===== src/rtl/uart_row_writer_pkg.sv =====
// +----------------------------------------------------------------------------+
// | Module      : uart_row_writer_pkg                                          |
// | Description : State encodings, response codes and framing helpers shared   |
// |               by the UART row writer.                                      |
// | Revision    : 1.0                                                          |
// +----------------------------------------------------------------------------+
`default_nettype none

package uart_row_writer_pkg;

    typedef logic [2:0] state_t;

    localparam state_t c_st_idle    = 3'd0;
    localparam state_t c_st_row_lo  = 3'd1;
    localparam state_t c_st_payload = 3'd2;
    localparam state_t c_st_discard = 3'd3;
    localparam state_t c_st_csum    = 3'd4;
    localparam state_t c_st_trailer = 3'd5;
    localparam state_t c_st_resp    = 3'd6;

    localparam logic [7:0] c_resp_ack  = 8'hAA;
    localparam logic [7:0] c_resp_row  = 8'hE1;
    localparam logic [7:0] c_resp_end  = 8'hE2;
    localparam logic [7:0] c_resp_tmo  = 8'hE3;
    localparam logic [7:0] c_resp_csum = 8'hE4;

    function automatic int f_ppb(input int pix_w);
        return 8 / pix_w;
    endfunction

    function automatic int f_nb(input int width, input int pix_w);
        return (width + f_ppb(pix_w) - 1) / f_ppb(pix_w);
    endfunction

endpackage

`default_nettype wire


===== src/rtl/uart_row_writer_pixel_unpacker.sv =====
// +----------------------------------------------------------------------------+
// | Module      : pixel_unpacker                                               |
// | Description : Splits payload bytes into LSB-first pixels, one RAM write    |
// |               per cycle, dropping pixels beyond the end of the row.        |
// | Revision    : 1.0                                                          |
// +----------------------------------------------------------------------------+
`default_nettype none

module pixel_unpacker
    import uart_row_writer_pkg::*;
#(
    parameter int PIX_W  = 3,
    parameter int WIDTH  = 640,
    parameter int ADDR_W = 19
) (
    input  logic              clk,
    input  logic              rst,
    input  logic              start,
    input  logic [ADDR_W-1:0] base,
    input  logic              load,
    input  logic [7:0]        byte_in,
    output logic              busy,
    output logic              wr_en,
    output logic [ADDR_W-1:0] wr_addr,
    output logic [PIX_W-1:0]  wr_data
);

    localparam int c_ppb = f_ppb(PIX_W);
    localparam int c_lw  = $clog2(WIDTH + 1);

    logic [7:0]        r_sh;
    logic [3:0]        r_rem;
    logic [ADDR_W-1:0] r_addr;
    logic [c_lw-1:0]   r_left;
    logic              r_wr_en;
    logic [ADDR_W-1:0] r_wr_addr;
    logic [PIX_W-1:0]  r_wr_data;

    logic              w_emit;
    logic [PIX_W-1:0]  w_pix;

    assign w_emit = load || (r_rem != 4'd0);
    assign w_pix  = load ? byte_in[PIX_W-1:0] : r_sh[PIX_W-1:0];

    always_ff @(posedge clk or posedge rst) begin
        if (rst) begin
            r_sh      <= 8'd0;
            r_rem     <= 4'd0;
            r_addr    <= '0;
            r_left    <= '0;
            r_wr_en   <= 1'b0;
            r_wr_addr <= '0;
            r_wr_data <= '0;
        end else begin
            r_wr_en <= 1'b0;
            if (start) begin
                r_addr <= base;
                r_left <= c_lw'(WIDTH);
                r_rem  <= 4'd0;
            end else begin
                if (load) begin
                    r_sh  <= byte_in >> PIX_W;
                    r_rem <= 4'(c_ppb - 1);
                end else if (r_rem != 4'd0) begin
                    r_sh  <= r_sh >> PIX_W;
                    r_rem <= r_rem - 4'd1;
                end
                // Padding pixels past the row end are consumed silently.
                if (w_emit && (r_left != '0)) begin
                    r_wr_en   <= 1'b1;
                    r_wr_addr <= r_addr;
                    r_wr_data <= w_pix;
                    r_addr    <= r_addr + 1'b1;
                    r_left    <= r_left - 1'b1;
                end
            end
        end
    end

    assign busy    = (r_rem != 4'd0);
    assign wr_en   = r_wr_en;
    assign wr_addr = r_wr_addr;
    assign wr_data = r_wr_data;

endmodule

`default_nettype wire


===== src/rtl/uart_row_writer.sv =====
// +----------------------------------------------------------------------------+
// | Module      : uart_row_writer                                              |
// | Description : Decodes [ROW_HI, ROW_LO, payload, (checksum), END] frames    |
// |               into framebuffer writes and returns one response per frame.  |
// |               Define ROW_CHECKSUM_EN to require an XOR checksum byte.      |
// | Revision    : 1.0                                                          |
// +----------------------------------------------------------------------------+
`default_nettype none

module uart_row_writer
    import uart_row_writer_pkg::*;
#(
    parameter int         PIX_W    = 3,
    parameter int         WIDTH    = 640,
    parameter int         HEIGHT   = 480,
    parameter int         ADDR_W   = 19,
    parameter logic [7:0] END_CODE = 8'hFF,
    parameter int         TIMEOUT  = 100000
) (
    input  logic              clk,
    input  logic              rst,
    input  logic [7:0]        s_data,
    input  logic              s_valid,
    output logic              s_ready,
    output logic              wr_en,
    output logic [ADDR_W-1:0] wr_addr,
    output logic [PIX_W-1:0]  wr_data,
    output logic [7:0]        resp_data,
    output logic              resp_valid,
    input  logic              resp_ready,
    output logic              busy,
    output logic              row_done
);

    localparam int c_nb = f_nb(WIDTH, PIX_W);
    localparam int c_tw = $clog2(TIMEOUT + 1);
`ifdef ROW_CHECKSUM_EN
    localparam state_t c_st_after = c_st_csum;
`else
    localparam state_t c_st_after = c_st_trailer;
`endif

    state_t            r_state;
    state_t            w_state_nx;
    logic [7:0]        r_row_hi;
    logic [15:0]       r_nb;
    logic [c_tw-1:0]   r_idle;
    logic              r_force;
    logic [7:0]        r_resp;

    logic              w_rdy;
    logic              w_acc;
    logic [15:0]       w_row;
    logic              w_row_bad;
    logic [ADDR_W-1:0] w_base;
    logic              w_cnt_state;
    logic              w_tick;
    logic              w_tmo;
    logic              w_last;
    logic              w_start;
    logic              w_load;
    logic              w_unp_busy;
    logic              w_resp_ld;
    logic [7:0]        w_resp_code;
    logic [7:0]        w_trl_code;

    assign w_row       = {r_row_hi, s_data};
    assign w_row_bad   = (w_row >= 16'(HEIGHT));
    assign w_base      = ADDR_W'(32'(w_row) * 32'(WIDTH));
    assign w_acc       = s_valid && w_rdy;
    assign w_last      = (r_nb == 16'(c_nb - 1));
    assign w_cnt_state = (r_state != c_st_idle) && (r_state != c_st_resp);
    assign w_tick      = w_cnt_state && w_rdy && !s_valid;
    assign w_tmo       = w_tick && (r_idle == c_tw'(TIMEOUT - 1));

`ifdef ROW_CHECKSUM_EN
    logic [7:0] r_csum;
    logic       r_csum_bad;

    always_ff @(posedge clk or posedge rst) begin
        if (rst) begin
            r_csum     <= 8'd0;
            r_csum_bad <= 1'b0;
        end else if (w_acc) begin
            if (r_state == c_st_idle) begin
                r_csum     <= s_data;
                r_csum_bad <= 1'b0;
            end else if (r_state == c_st_csum) begin
                r_csum_bad <= (s_data != r_csum);
            end else if (r_state != c_st_trailer) begin
                r_csum <= r_csum ^ s_data;
            end
        end
    end

    assign w_trl_code = r_force                ? c_resp_row  :
                        r_csum_bad             ? c_resp_csum :
                        (s_data == END_CODE)   ? c_resp_ack  : c_resp_end;
`else
    assign w_trl_code = r_force                ? c_resp_row  :
                        (s_data == END_CODE)   ? c_resp_ack  : c_resp_end;
`endif

    // Input is held off while the unpacker still owes pixels from the last byte.
    always_comb begin
        w_rdy = 1'b0;
        case (r_state)
            c_st_idle, c_st_row_lo, c_st_discard:   w_rdy = 1'b1;
            c_st_payload, c_st_csum, c_st_trailer:  w_rdy = !w_unp_busy;
            default:                                w_rdy = 1'b0;
        endcase
    end

    always_comb begin
        w_state_nx  = r_state;
        w_resp_ld   = 1'b0;
        w_resp_code = r_resp;
        w_start     = 1'b0;
        w_load      = 1'b0;
        case (r_state)
            c_st_idle:    if (w_acc) w_state_nx = c_st_row_lo;
            c_st_row_lo:  if (w_acc) begin
                              w_start    = 1'b1;
                              w_state_nx = w_row_bad ? c_st_discard : c_st_payload;
                          end
            c_st_payload: if (w_acc) begin
                              w_load = 1'b1;
                              if (w_last) w_state_nx = c_st_after;
                          end
            c_st_discard: if (w_acc && w_last) w_state_nx = c_st_after;
            c_st_csum:    if (w_acc) w_state_nx = c_st_trailer;
            c_st_trailer: if (w_acc) begin
                              w_state_nx  = c_st_resp;
                              w_resp_ld   = 1'b1;
                              w_resp_code = w_trl_code;
                          end
            c_st_resp:    if (resp_ready) w_state_nx = c_st_idle;
            default:      w_state_nx = c_st_idle;
        endcase
        if (w_tmo) begin
            w_state_nx  = c_st_resp;
            w_resp_ld   = 1'b1;
            w_resp_code = c_resp_tmo;
        end
    end

    always_ff @(posedge clk or posedge rst) begin
        if (rst) begin
            r_state  <= c_st_idle;
            r_row_hi <= 8'd0;
            r_nb     <= 16'd0;
            r_idle   <= '0;
            r_force  <= 1'b0;
            r_resp   <= 8'd0;
        end else begin
            r_state <= w_state_nx;
            if (w_resp_ld) r_resp <= w_resp_code;
            if (w_acc || !w_cnt_state) r_idle <= '0;
            else if (w_tick)           r_idle <= r_idle + 1'b1;
            if (w_acc) begin
                case (r_state)
                    c_st_idle: begin
                        r_row_hi <= s_data;
                        r_nb     <= 16'd0;
                        r_force  <= 1'b0;
                    end
                    c_st_row_lo:                r_force <= w_row_bad;
                    c_st_payload, c_st_discard: r_nb    <= r_nb + 16'd1;
                    default: ;
                endcase
            end
        end
    end

    pixel_unpacker #(
        .PIX_W  (PIX_W),
        .WIDTH  (WIDTH),
        .ADDR_W (ADDR_W)
    ) u_unpacker (
        .clk     (clk),
        .rst     (rst),
        .start   (w_start),
        .base    (w_base),
        .load    (w_load),
        .byte_in (s_data),
        .busy    (w_unp_busy),
        .wr_en   (wr_en),
        .wr_addr (wr_addr),
        .wr_data (wr_data)
    );

    assign s_ready    = w_rdy;
    assign resp_valid = (r_state == c_st_resp);
    assign resp_data  = r_resp;
    assign busy       = (r_state != c_st_idle);
    assign row_done   = (r_state == c_st_resp) && resp_ready && (r_resp == c_resp_ack);

endmodule

`default_nettype wire


===== config.mk =====
export PLATFORM = asap7
export DESIGN_NAME = uart_row_writer
export DESIGN_NICKNAME = d
export VERILOG_FILES = /design/src/rtl/uart_row_writer_pkg.sv /design/src/rtl/uart_row_writer_pixel_unpacker.sv /design/src/rtl/uart_row_writer.sv
export SDC_FILE = /design/constraint.sdc
export NUM_CORES = 1
export LEC_CHECK = 0
export BUFFER_PORTS_ARGS = -buffer_cell BUFx4_ASAP7_75t_R
export CORE_ASPECT_RATIO = 1.25
export CORE_MARGIN = 0.75
export CORE_UTILIZATION = 55
export CORNER = BC
export DETAILED_ROUTE_END_ITERATION = 6
export PLACE_DENSITY = 0.85
export SYNTH_ARGS = -nofsm -noshare
export SYNTH_HDL_FRONTEND = slang
export SYNTH_SLANG_ARGS = --single-unit

===== constraint.sdc =====
# times in ps, capacitances in fF
create_clock -name clk -period 260 [get_ports clk]
set_input_delay 13 -clock clk [delete_from_list [all_inputs] [get_ports clk]]
set_output_delay 13 -clock clk [all_outputs]
set_load 2 [all_outputs]

---- Word-level counts from Yosys, hierarchy flattened ----
Index checks and enable logic that the tools add are counted.
storage, ports and cells
  logic and storage cells ................. 114
  bits in read-only memories .............. 0
  memories kept ........................... 0
  bits in registers ....................... 117
  memory bits (writable) .................. 0
  output and inout port bits .............. 35
  input bits .............................. 12
  latch bits .............................. 0
cells by class
  add/subtract/negate cells ............... 5
  div/mod/pow operators ................... 0
  multiplexer cells ....................... 38
  multiply operators ...................... 1
  shift-type cells ........................ 0
  equal/unequal tests ..................... 19
  $lt $le $gt $ge ......................... 1
  reductions and logical operators ........ 36
  bitwise logic cells ..................... 1
operators by type and width
  kind                                                   number
  two-way mux 8 bit                                      5
  two-way mux 19 bit                                     2
  two-way mux 17 bit                                     2
  case mux 16 bit (2 select lines)                       1
  two-way mux 3 bit                                      10
  inequality test 3 bit (second input constant)          8
  case mux 3 bit (7 select lines)                        1
  two-way mux 10 bit                                     2
  adder 19 x 1 -> 19 bit (second input constant)         1
  adder 17 x 1 -> 17 bit (second input constant)         1
  == test 17 bit (second input constant)                 1
  adder 16 x 1 -> 16 bit (second input constant)         1
  == test 16 x 9 -> 1 bit (second input constant)        1
  == test 8 bit (second input constant)                  2
  >= comparator 16 x 9 -> 1 bit (second input constant)  1
  multiplier 16 x 3 -> 12 bit (second input constant)    1
  two-way mux 7 bit                                      2
  nonzero test 2 bit                                     7
  two-way mux 4 bit                                      3
  AND reduction 2 bit                                    5
  nonzero test 10 bit                                    1
  subtractor 10 x 1 -> 10 bit (second input constant)    1
  == test 3 bit (second input constant)                  3
  logical AND 1 bit                                      9
  16 further kinds                                       30

---- Depth between registers and ports, before layout ----
Gate-level depths: netlist of run 1.
  depth after elaboration ................. 10
  mapped depth ............................ 10
  gate-level depth less buffers ........... 9

---- Hierarchy ----
A second synthesis of run 1 with hierarchy kept.
unflattened totals
  cells, all modules ...................... 681
  area, all modules ....................... 96.534 um2
by module, submodules not included
  module           seq. area each (um2)  instances  cells an instance  area an instance (um2)
  uart_row_writer  18.954                1          372                50.009
  pixel_unpacker   23.124                1          309                46.525

---- Least setup slack after synthesis of run 1 ----
Ideal clock, no wire load.
  path type ............................... register to register
  start ................................... reg u_unpacker.r_rem[0]
  end ..................................... reg r_nb[15]
  cell stages (with the launch flop) ...... 10
  path buffers ............................ 1
  arrival time ............................ 284.8 ps
  required time ........................... 245.4 ps
  path slack .............................. -39.4 ps
  setup time .............................. 14.6 ps
  clock period less this slack ............ 299.4 ps
  cells stage by stage .................... DFFASRHQNx1 -> AND4x1 -> BUFx6f -> AOI211x1 -> OR5x1 -> OR2x2 -> OR5x1 -> OR3x1 -> XOR2x2 -> AND2x4
between the ends
  longest elaborated chain between the ends .. 5
ends and longest elaborated chain
  element                          line                                  text
  start, declared                  uart_row_writer_pixel_unpacker.sv:32  logic [3:0] r_rem;
  start signal, assigned           uart_row_writer_pixel_unpacker.sv:63  r_rem <= 4'(c_ppb - 1);
  start signal, assigned           uart_row_writer_pixel_unpacker.sv:66  r_rem <= r_rem - 4'd1;
  nonzero test 4 bit               uart_row_writer_pixel_unpacker.sv:80  assign busy = (r_rem != 4'd0);
  logical NOT 1 bit                uart_row_writer.sv:109                c_st_payload, c_st_csum, c_st_trailer: w_rdy = !w_unp_busy;
  case mux 1 bit (2 select lines)  uart_row_writer.sv:107                case (r_state)
  logical AND 1 bit                uart_row_writer.sv:70                 assign w_acc = s_valid && w_rdy;
  AND reduction 2 bit (no line)    --
  end signal, assigned             uart_row_writer.sv:168                c_st_payload, c_st_discard: r_nb <= r_nb + 16'd1;
  end, declared                    uart_row_writer.sv:46                 logic [15:0] r_nb;
Every way passes these cells.
A chain may end at the register's enable or synchronous reset.

---- Worst setup path in the final report of run 1 ----
  start ................................... reg u_unpacker.r_rem[2]
  end ..................................... reg r_nb[15]
Same word-level chain as after synthesis.

==> key figures, run 1 <==
Outcome
  • Status: finished with violations
  • Failing checks: setup timing

Floorplan
  • Die area: approximately 210 um2
  • Core Rows: 53
  • Die height: around 16 um
  • Die width: between 10 and 15 um
  • # IOs: between 40 and 50
  • Starting density of the core: 56.0%
  • Core area: about 170 um2

Pwr
  • Peak VDD IR: 6840 uV
  • NetSw: around 0.0013 W
  • Sequential share of power: about 33%
  • P_int: between 0.002 and 0.0025 W
  • Pleak: about 60 nW
  • Clock power share: between 10% and 20%
  • Logic pwr share: between 50% and 60%
  • Sw Share: about two fifths
  • Pwr/cell area: around 31,000 nW/um2

STA
  • Max-slew headroom: roughly two thirds
  • Fin worst setup slack: -5.06 ps
  • Clk_skew: around 5.5 ps
  • Final period util: 102%
  • Max-slew violations: 0
  • RSZ-0062 raised after global routing: true
  • Final setup viols: 2
  • Worst-margin pin slew: ~110 ps
  • Final Hold Fails: 0
  • Final min period: approximately 270 ps
  • Fmax: roughly 3800 MHz

Clock tree
  • Clock Latency Late Sink: 53 ps
  • Clk sinks: 111
  • CTS buffer count: 9
  • Max Root-Sink Buffers: 2
  • CTS H-tree depth: 3
  • Clock Pin Slew Worst Setup and Hold Paths: between 20 and 30 ps
  • Root buffer cell: BUFx4
  • CTS tree: done

Synth
  • Area fraction of the dominant cell type after synthesis: a little under half
  • Post-synthesis xor/xnor area fraction: 7.97%
  • Main synth FF type: DFFASRHQNx1
  • Main combinational cell family by area after synthesis: simple AND/OR/NAND/NOR gates
  • Synth top cells by count: 111 x DFFASRHQNx1, 65 x INVx1, 50 x NAND2x1, 48 x OA21x2, 47 x AND3x1
  • Synth cell types: 37
  • Largest cells by area after synthesis: DFFASRHQNx1 45%, OA21x2 5.3%, NAND2x1 4.7%, AND3x1 4.4%, XOR2x2 4.3%
  • Leading area contributor after synthesis: DFFASRHQNx1
  • #FFs+latches synth: 111
  • Sequential cell area fraction in the yosys report: 45.4%
  • Mapped Area: between 90 and 100 um2
  • Adder-cell area share of the yosys netlist: 0.425%
  • Top-count cell post-synth: DFFASRHQNx1
  • Ys async rst share: between 90% and 100%
  • Compound-Gate Fraction of Synth Area: a little under a fifth
  • Syn avg cell area: approximately 0.14 um2
  • Simple-gate share of the synthesized area: 22.0%
  • Gate Count Post-Synth: 641
  • Synthesis Warnings: 1

Detailed routing
  • Antenna Nets Post-Route: 0
  • Routed WL per cell: between 1.5 and 2 um
  • Routed wl M3: 994 um
  • M2 WL: around 530 um
  • Initial DRT Pass Iterations: 3
  • WL final: between 1.5 and 2 mm
  • Top Metal Used: M5
  • # DRC: 0
  • M4 wire len: between 100 and 150 um
  • Drt initial violations: between 100 and 150
  • Vias: between 6,000 and 7,000
  • Via-to-Cell Ratio: between 6 and 7

Finish
  • Post-layout util: between 60% and 70%
  • Nets: just under 900
  • Final instance area: between 100 and 150 um2
  • Share of cells above drive strength 1: roughly 37%
  • Antenna Cells: 0
  • Non-Filler Instances: about 970
  • P&R area growth vs syn: 21.2%

Critical path
  • CP Launch Type: flop
  • Crit Path Category: reg2reg
  • Crit. End Element: flop
  • Worst Path Arrival: just over 300 ps
  • Critical Path RT: approximately 300 ps
  • Critical-path maximum fanout: 4

Placement
  • Gpl congestion: around 0.59
  • Placed Area: between 100 and 150 um2
  • HPWL after DPL: around 1.3 mm
  • DP Worst Slack: -3.90 ps
  • # port buffers: between 40 and 50
  • Dpl cells: about 920

Global route
  • First-pass GRT wire length: 2.84 mm
  • Global Route Usage Sum: 10.3%
  • Pin count of the biggest net entering global routing: between 40 and 50
  • Vias in the first global route: about 6,400
  • Total global routing overflow: 0

Flow run
  • Max-cap violations: 0

Hold path
  • HP Class: in2reg
cell type report:
cell class / instances / area, um2
fillers: 745 / 53.2
tie cells: 113 / 4.94
flip-flops and latches: 111 / 42.1
multi-input cells: 428 / 45.6
clock inverters: 6 / 0.831
well taps: 106 / 3.09
inverters: 67 / 3.02
clock buffers: 10 / 1.09
repair buffers: 124 / 11.6
per-stage QoR:
| step | total power [W] | hold slack (ps) | TNS, ps |
|---|---|---|---|
| final | 0.00348 | 3.61 | -8.31 |
| after floorplan | 0.00269 | 17.9 | -66.9 |
| after global routing | 0.00359 | -0.0388 | -39.7 |
| after global placement | 0.00305 | 38.9 | -1.66 |
| after CTS | 0.00344 | 0.338 | -6.14 |
| after detailed placement | 0.00309 | 39.7 | -5.71 |
cell usage in the layout, fill, tap and decap left out, types with 6 or more instances in the layout:
| cell | count |
|---|---|
| DFFASRHQNx1 | 111 |
| BUFx2 | 20 |
| BUFx3 | 53 |
| AOI21x1 | 17 |
| TIEHIx1 | 111 |
| OAI21x1 | 21 |
| XOR2x2 | 25 |
| BUFx6f | 6 |
| OR4x1 | 9 |
| NAND2x1 | 49 |
| NOR2x1 | 6 |
| OR2x2 | 14 |
| AND3x1 | 46 |
| AND2x2 | 38 |
| OA21x2 | 48 |
| BUFx4 | 53 |
| XNOR2x2 | 21 |
| OR5x1 | 6 |
| OA211x2 | 9 |
| AND4x1 | 11 |
| INVx1 | 63 |
| AO21x1 | 38 |
| OR3x1 | 31 |
| AO32x1 | 8 |
timing repair:
item                                    CTS  global route
endpoints found under the setup margin    8            22
hold buffers                             16             3
endpoints found under the hold margin    47             4
pin swaps                                 4             5
gates cloned                              0             1
gates resized for setup                   1             6
setup buffers                             1             4
worst max-delay path, cell delays in order, from the launching register on:
cell	delay, ps
DFFASRHQNx1	52
AND4x2	32
AOI211x1	17
OR5x1	37
OR2x2	19
OR5x1	29
OR3x1	25
XOR2x2	26
AND2x4	13
per-layer routing:
layer | GRT usage [%] | vias to the layer above
M5 | 2.56 | 0
M3 | 24.2 | 323
M4 | 2.30 | 55
M6 | 0 | 0
M2 | 20.5 | 3643
M7 | 0 | -
M1 | - | 2491
state kept, by name, summed over array words and instances (netlist names):
name / flops
r_force: 1
r_idle: 17
r_nb: 16
r_row_hi: 8
r_state: 3
resp_data: 5
u_unpacker.r_addr: 19
u_unpacker.r_left: 10
u_unpacker.r_rem: 4
u_unpacker.r_sh: 5
u_unpacker.wr_addr: 19
u_unpacker.wr_data: 3
u_unpacker.wr_en: 1
cells by family after synthesis:
group | count (synthesis)
compound gates | 155
xor+xnor | 46
fa+ha+maj | 3
buf+inv | 100
flops | 111
other cells | 2
simple gates | 224
power groups by stage:
stage	clock (W)	sequential (W)	combinational, W
floorplan	0	0.00117	0.00152
global placement	0	0.00116	0.00189
detailed placement	0	0.00117	0.00192
CTS	0.000352	0.00115	0.00194
global route	0.000374	0.00116	0.00205
finish	0.000350	0.00115	0.00198
final timing paths:
check	start	end	slack (ps)	cells past startpoint
max in group asynchronous	rst	r_nb[3]$_DFFE_PP0P_	172	5
hold reg to reg	u_unpacker.r_sh[0]$_DFFE_PP0P_	u_unpacker.r_sh[0]$_DFFE_PP0P_	40	1
setup reg to reg	u_unpacker.r_rem[2]$_DFFE_PP0P_	r_nb[15]$_DFFE_PP0P_	-5	8
hold / removal	s_valid	r_force$_DFFE_PP0P_	4	3
min in group asynchronous	rst	u_unpacker.r_left[4]$_DFFE_PP0P_	11	4
setup / recovery	u_unpacker.r_rem[2]$_DFFE_PP0P_	r_nb[15]$_DFFE_PP0P_	-5	8
Note: power is estimated with default switching activity, not from simulation.
==> inputs of run 2 (changes only) <==
- CORE_ASPECT_RATIO: 1.25 -> 2
- PLACE_DENSITY: 0.85 -> unset
- PLACE_DENSITY_LB_ADDON: unset -> 0.2
==> key figures, run 2 (synthesis results as in run 1) <==
Detailed routing
  • Vias: around 6,500
  • # DRC: 0
  • Routed WL per cell: about 1.8 um
  • Antenna Nets Post-Route: 0
  • Drt initial violations: 152
  • Via-to-Cell Ratio: about 6.5
  • Initial DRT Pass Iterations: 4
  • WL final: around 1.8 mm

Critical path
  • Worst Setup SP: u_unpacker.r_rem[2]$_DFFE_PP0P_
  • Critical Path RT: around 300 ps
  • Worst R2R End: r_nb[15]$_DFFE_PP0P_
  • Worst Path Arrival: about 310 ps
  • Crit Path Category: reg2reg
  • CP Launch Type: flop
  • Crit-path cells: AND4x2 > AOI211x1 > OR5x1 > OR2x2 > OR5x1 > OR3x1 > XOR2x2 > AND2x4
  • R2R Path Start: u_unpacker.r_rem[2]$_DFFE_PP0P_
  • Crit path largest cell delay: between 40 and 50 ps
  • Crit. End Element: flop
  • R2R depth: 8
  • Highest-delay cell along the critical path: DFFASRHQNx1
  • Reg-to-reg slack, setup: -8 ps
  • Critical-path maximum fanout: 3
  • Crit path top cell by count: OR5x1

Pwr
  • Pwr/cell area: just over 30,000 nW/um2
  • Peak VDD IR: 7580 uV
  • Pleak: a little over 60 nW

Global route
  • Total global routing overflow: 0
  • First-pass GRT wire length: slightly below 3 mm
  • Pin count of the biggest net entering global routing: between 70 and 80
  • Global Route Usage Sum: about a tenth
  • Vias in the first global route: 6,300

STA
  • Final Hold Fails: 0
  • Clk_skew: between 4 and 5 ps
  • Max-slew headroom: a little under three fifths
  • Max-slew violations: 0
  • Final setup viols: 4
  • Fmax: 3730 MHz
  • RSZ-0062 raised after global routing: true
  • Fin worst setup slack: -8.32 ps
  • Final min period: 268 ps
  • Final period util: 103%
  • Worst-margin pin slew: roughly 140 ps

Placement
  • Dpl cells: approximately 960
  • HPWL after DPL: about 1.3 mm
  • # port buffers: 44
  • Gpl congestion: between 0.5 and 0.6

Outcome
  • Status: finished with violations
  • Failing checks: setup timing

Hold path
  • Hold Path End: r_row_hi[3]$_DFFE_PP0P_
  • Hold Path Origin: s_data[3]
  • HP Class: in2reg
  • Hold Path Cell Cnt: 3

Finish
  • Fill count: 884
  • Share of cells above drive strength 1: a little under two fifths
  • Antenna Cells: 0
  • Nets: 875
  • Post-layout util: just under 70%
  • Non-Filler Instances: between 1,000 and 1,500
  • Most frequent cells in the layout: 111 x DFFASRHQNx1, 111 x TIEHIx1, 64 x BUFx3
  • P&R area growth vs syn: 23.1%

Floorplan
  • Die area: about 210 um2
  • Core Rows: 67
  • # IOs: 47
  • Die width: roughly 11 um
  • Core area: 165 um2
  • Starting density of the core: a little under three fifths
  • Die height: about 20 um

Clock tree
  • Clock Pin Slew Worst Setup and Hold Paths: about 23 ps
  • Max Root-Sink Buffers: 2
  • CTS buffer count: 9
  • CTS H-tree depth: 3
  • CTS tree: done
  • Root buffer cell: BUFx4
  • Clk sinks: approximately 110
  • Clock Latency Late Sink: ~51 ps

Flow run
  • Max-cap violations: 0
-- run 2: cell types whose count changed in the layout (fill, tap and decap cells not counted), sizes merged --
cell	delta
BUF	+12
INV	-3
-- run 2: area by class of cell --
cell class / instances / area [um2] / share of cell area (%)
Tie cell: 113 / 4.94 / 4.34
Clock inverter: 3 / 0.481 / 0.422
Sequential cell: 111 / 42.1 / 36.9
Timing Repair Buffer: 133 / 12.4 / 10.9
Tap cell: 134 / 3.91 / 3.43
Multi-Input combinational cell: 428 / 45.6 / 40.0
Inverter: 67 / 3.00 / 2.64
Clock buffer: 13 / 1.53 / 1.34
-- run 2: per-stage QoR --
step	cell area [um2]	total power (W)	setup TNS [ps]	hold WS (ps)	worst slack, ps
final	114	0.00351	-23.3	4.28	-8.32
after global routing	114	0.00363	-52.0	0.726	-12.9
after CTS	113	0.00350	-21.5	0.536	-9.35
after detailed placement	109	0.00311	-67.3	29.7	-12.0
after global placement	109	0.00308	-39.3	29.8	-9.21
after floorplan	98.1	0.00269	-66.9	17.9	-29.9
-- run 2: worst max-delay path, delay by kind of cell, from the launching register on --
| kind | cells | cell delay (ps) |
|---|---|---|
| flops | 1 | 46 |
| compound gates | 1 | 22 |
| xor+xnor | 1 | 26 |
| simple gates | 6 | 160 |
-- run 2: routing by layer --
layer | vias to the layer above | routed length, um | part of all wire, % | global-route usage [%]
M1 | 2509 | - | - | -
M2 | 3703 | 546 | 31 | 19.4
M3 | 246 | 1080 | 61 | 26.3
M4 | 36 | 90 | 5.1 | 2.02
M5 | 0 | 40 | 2.3 | 2.69
M6 | 0 | 0 | 0 | 0
M7 | - | 0 | 0 | 0
-- run 2: repair_timing --
action,CTS,global route
setup endpoints to repair,13,19
resized for setup,4,3
hold buffers,16,2
pin swaps,9,12
setup buffers,6,7
hold endpoints to repair,29,2
cloned,0,0
-- run 2: report_power, final --
part / internal, W / switching (W) / total, W
combinational: 0.00111 / 0.000895 / 0.00201
clock: 0.000153 / 0.000213 / 0.000366
sequential: 0.000943 / 0.000194 / 0.00114
total: 0.00221 / 0.00130 / 0.00351
-- run 2: worst max path at each step --
stage / end / slack, ps
5_1_grt: r_nb[15]$_DFFE_PP0P_ / -13
6_report: r_nb[15]$_DFFE_PP0P_ / -8
3_3_place_gp: r_nb[15]$_DFFE_PP0P_ / -9
4_1_cts: r_nb[15]$_DFFE_PP0P_ / -9
2_1_floorplan: r_nb[15]$_DFFE_PP0P_ / -30
3_5_place_dp: r_nb[15]$_DFFE_PP0P_ / -12
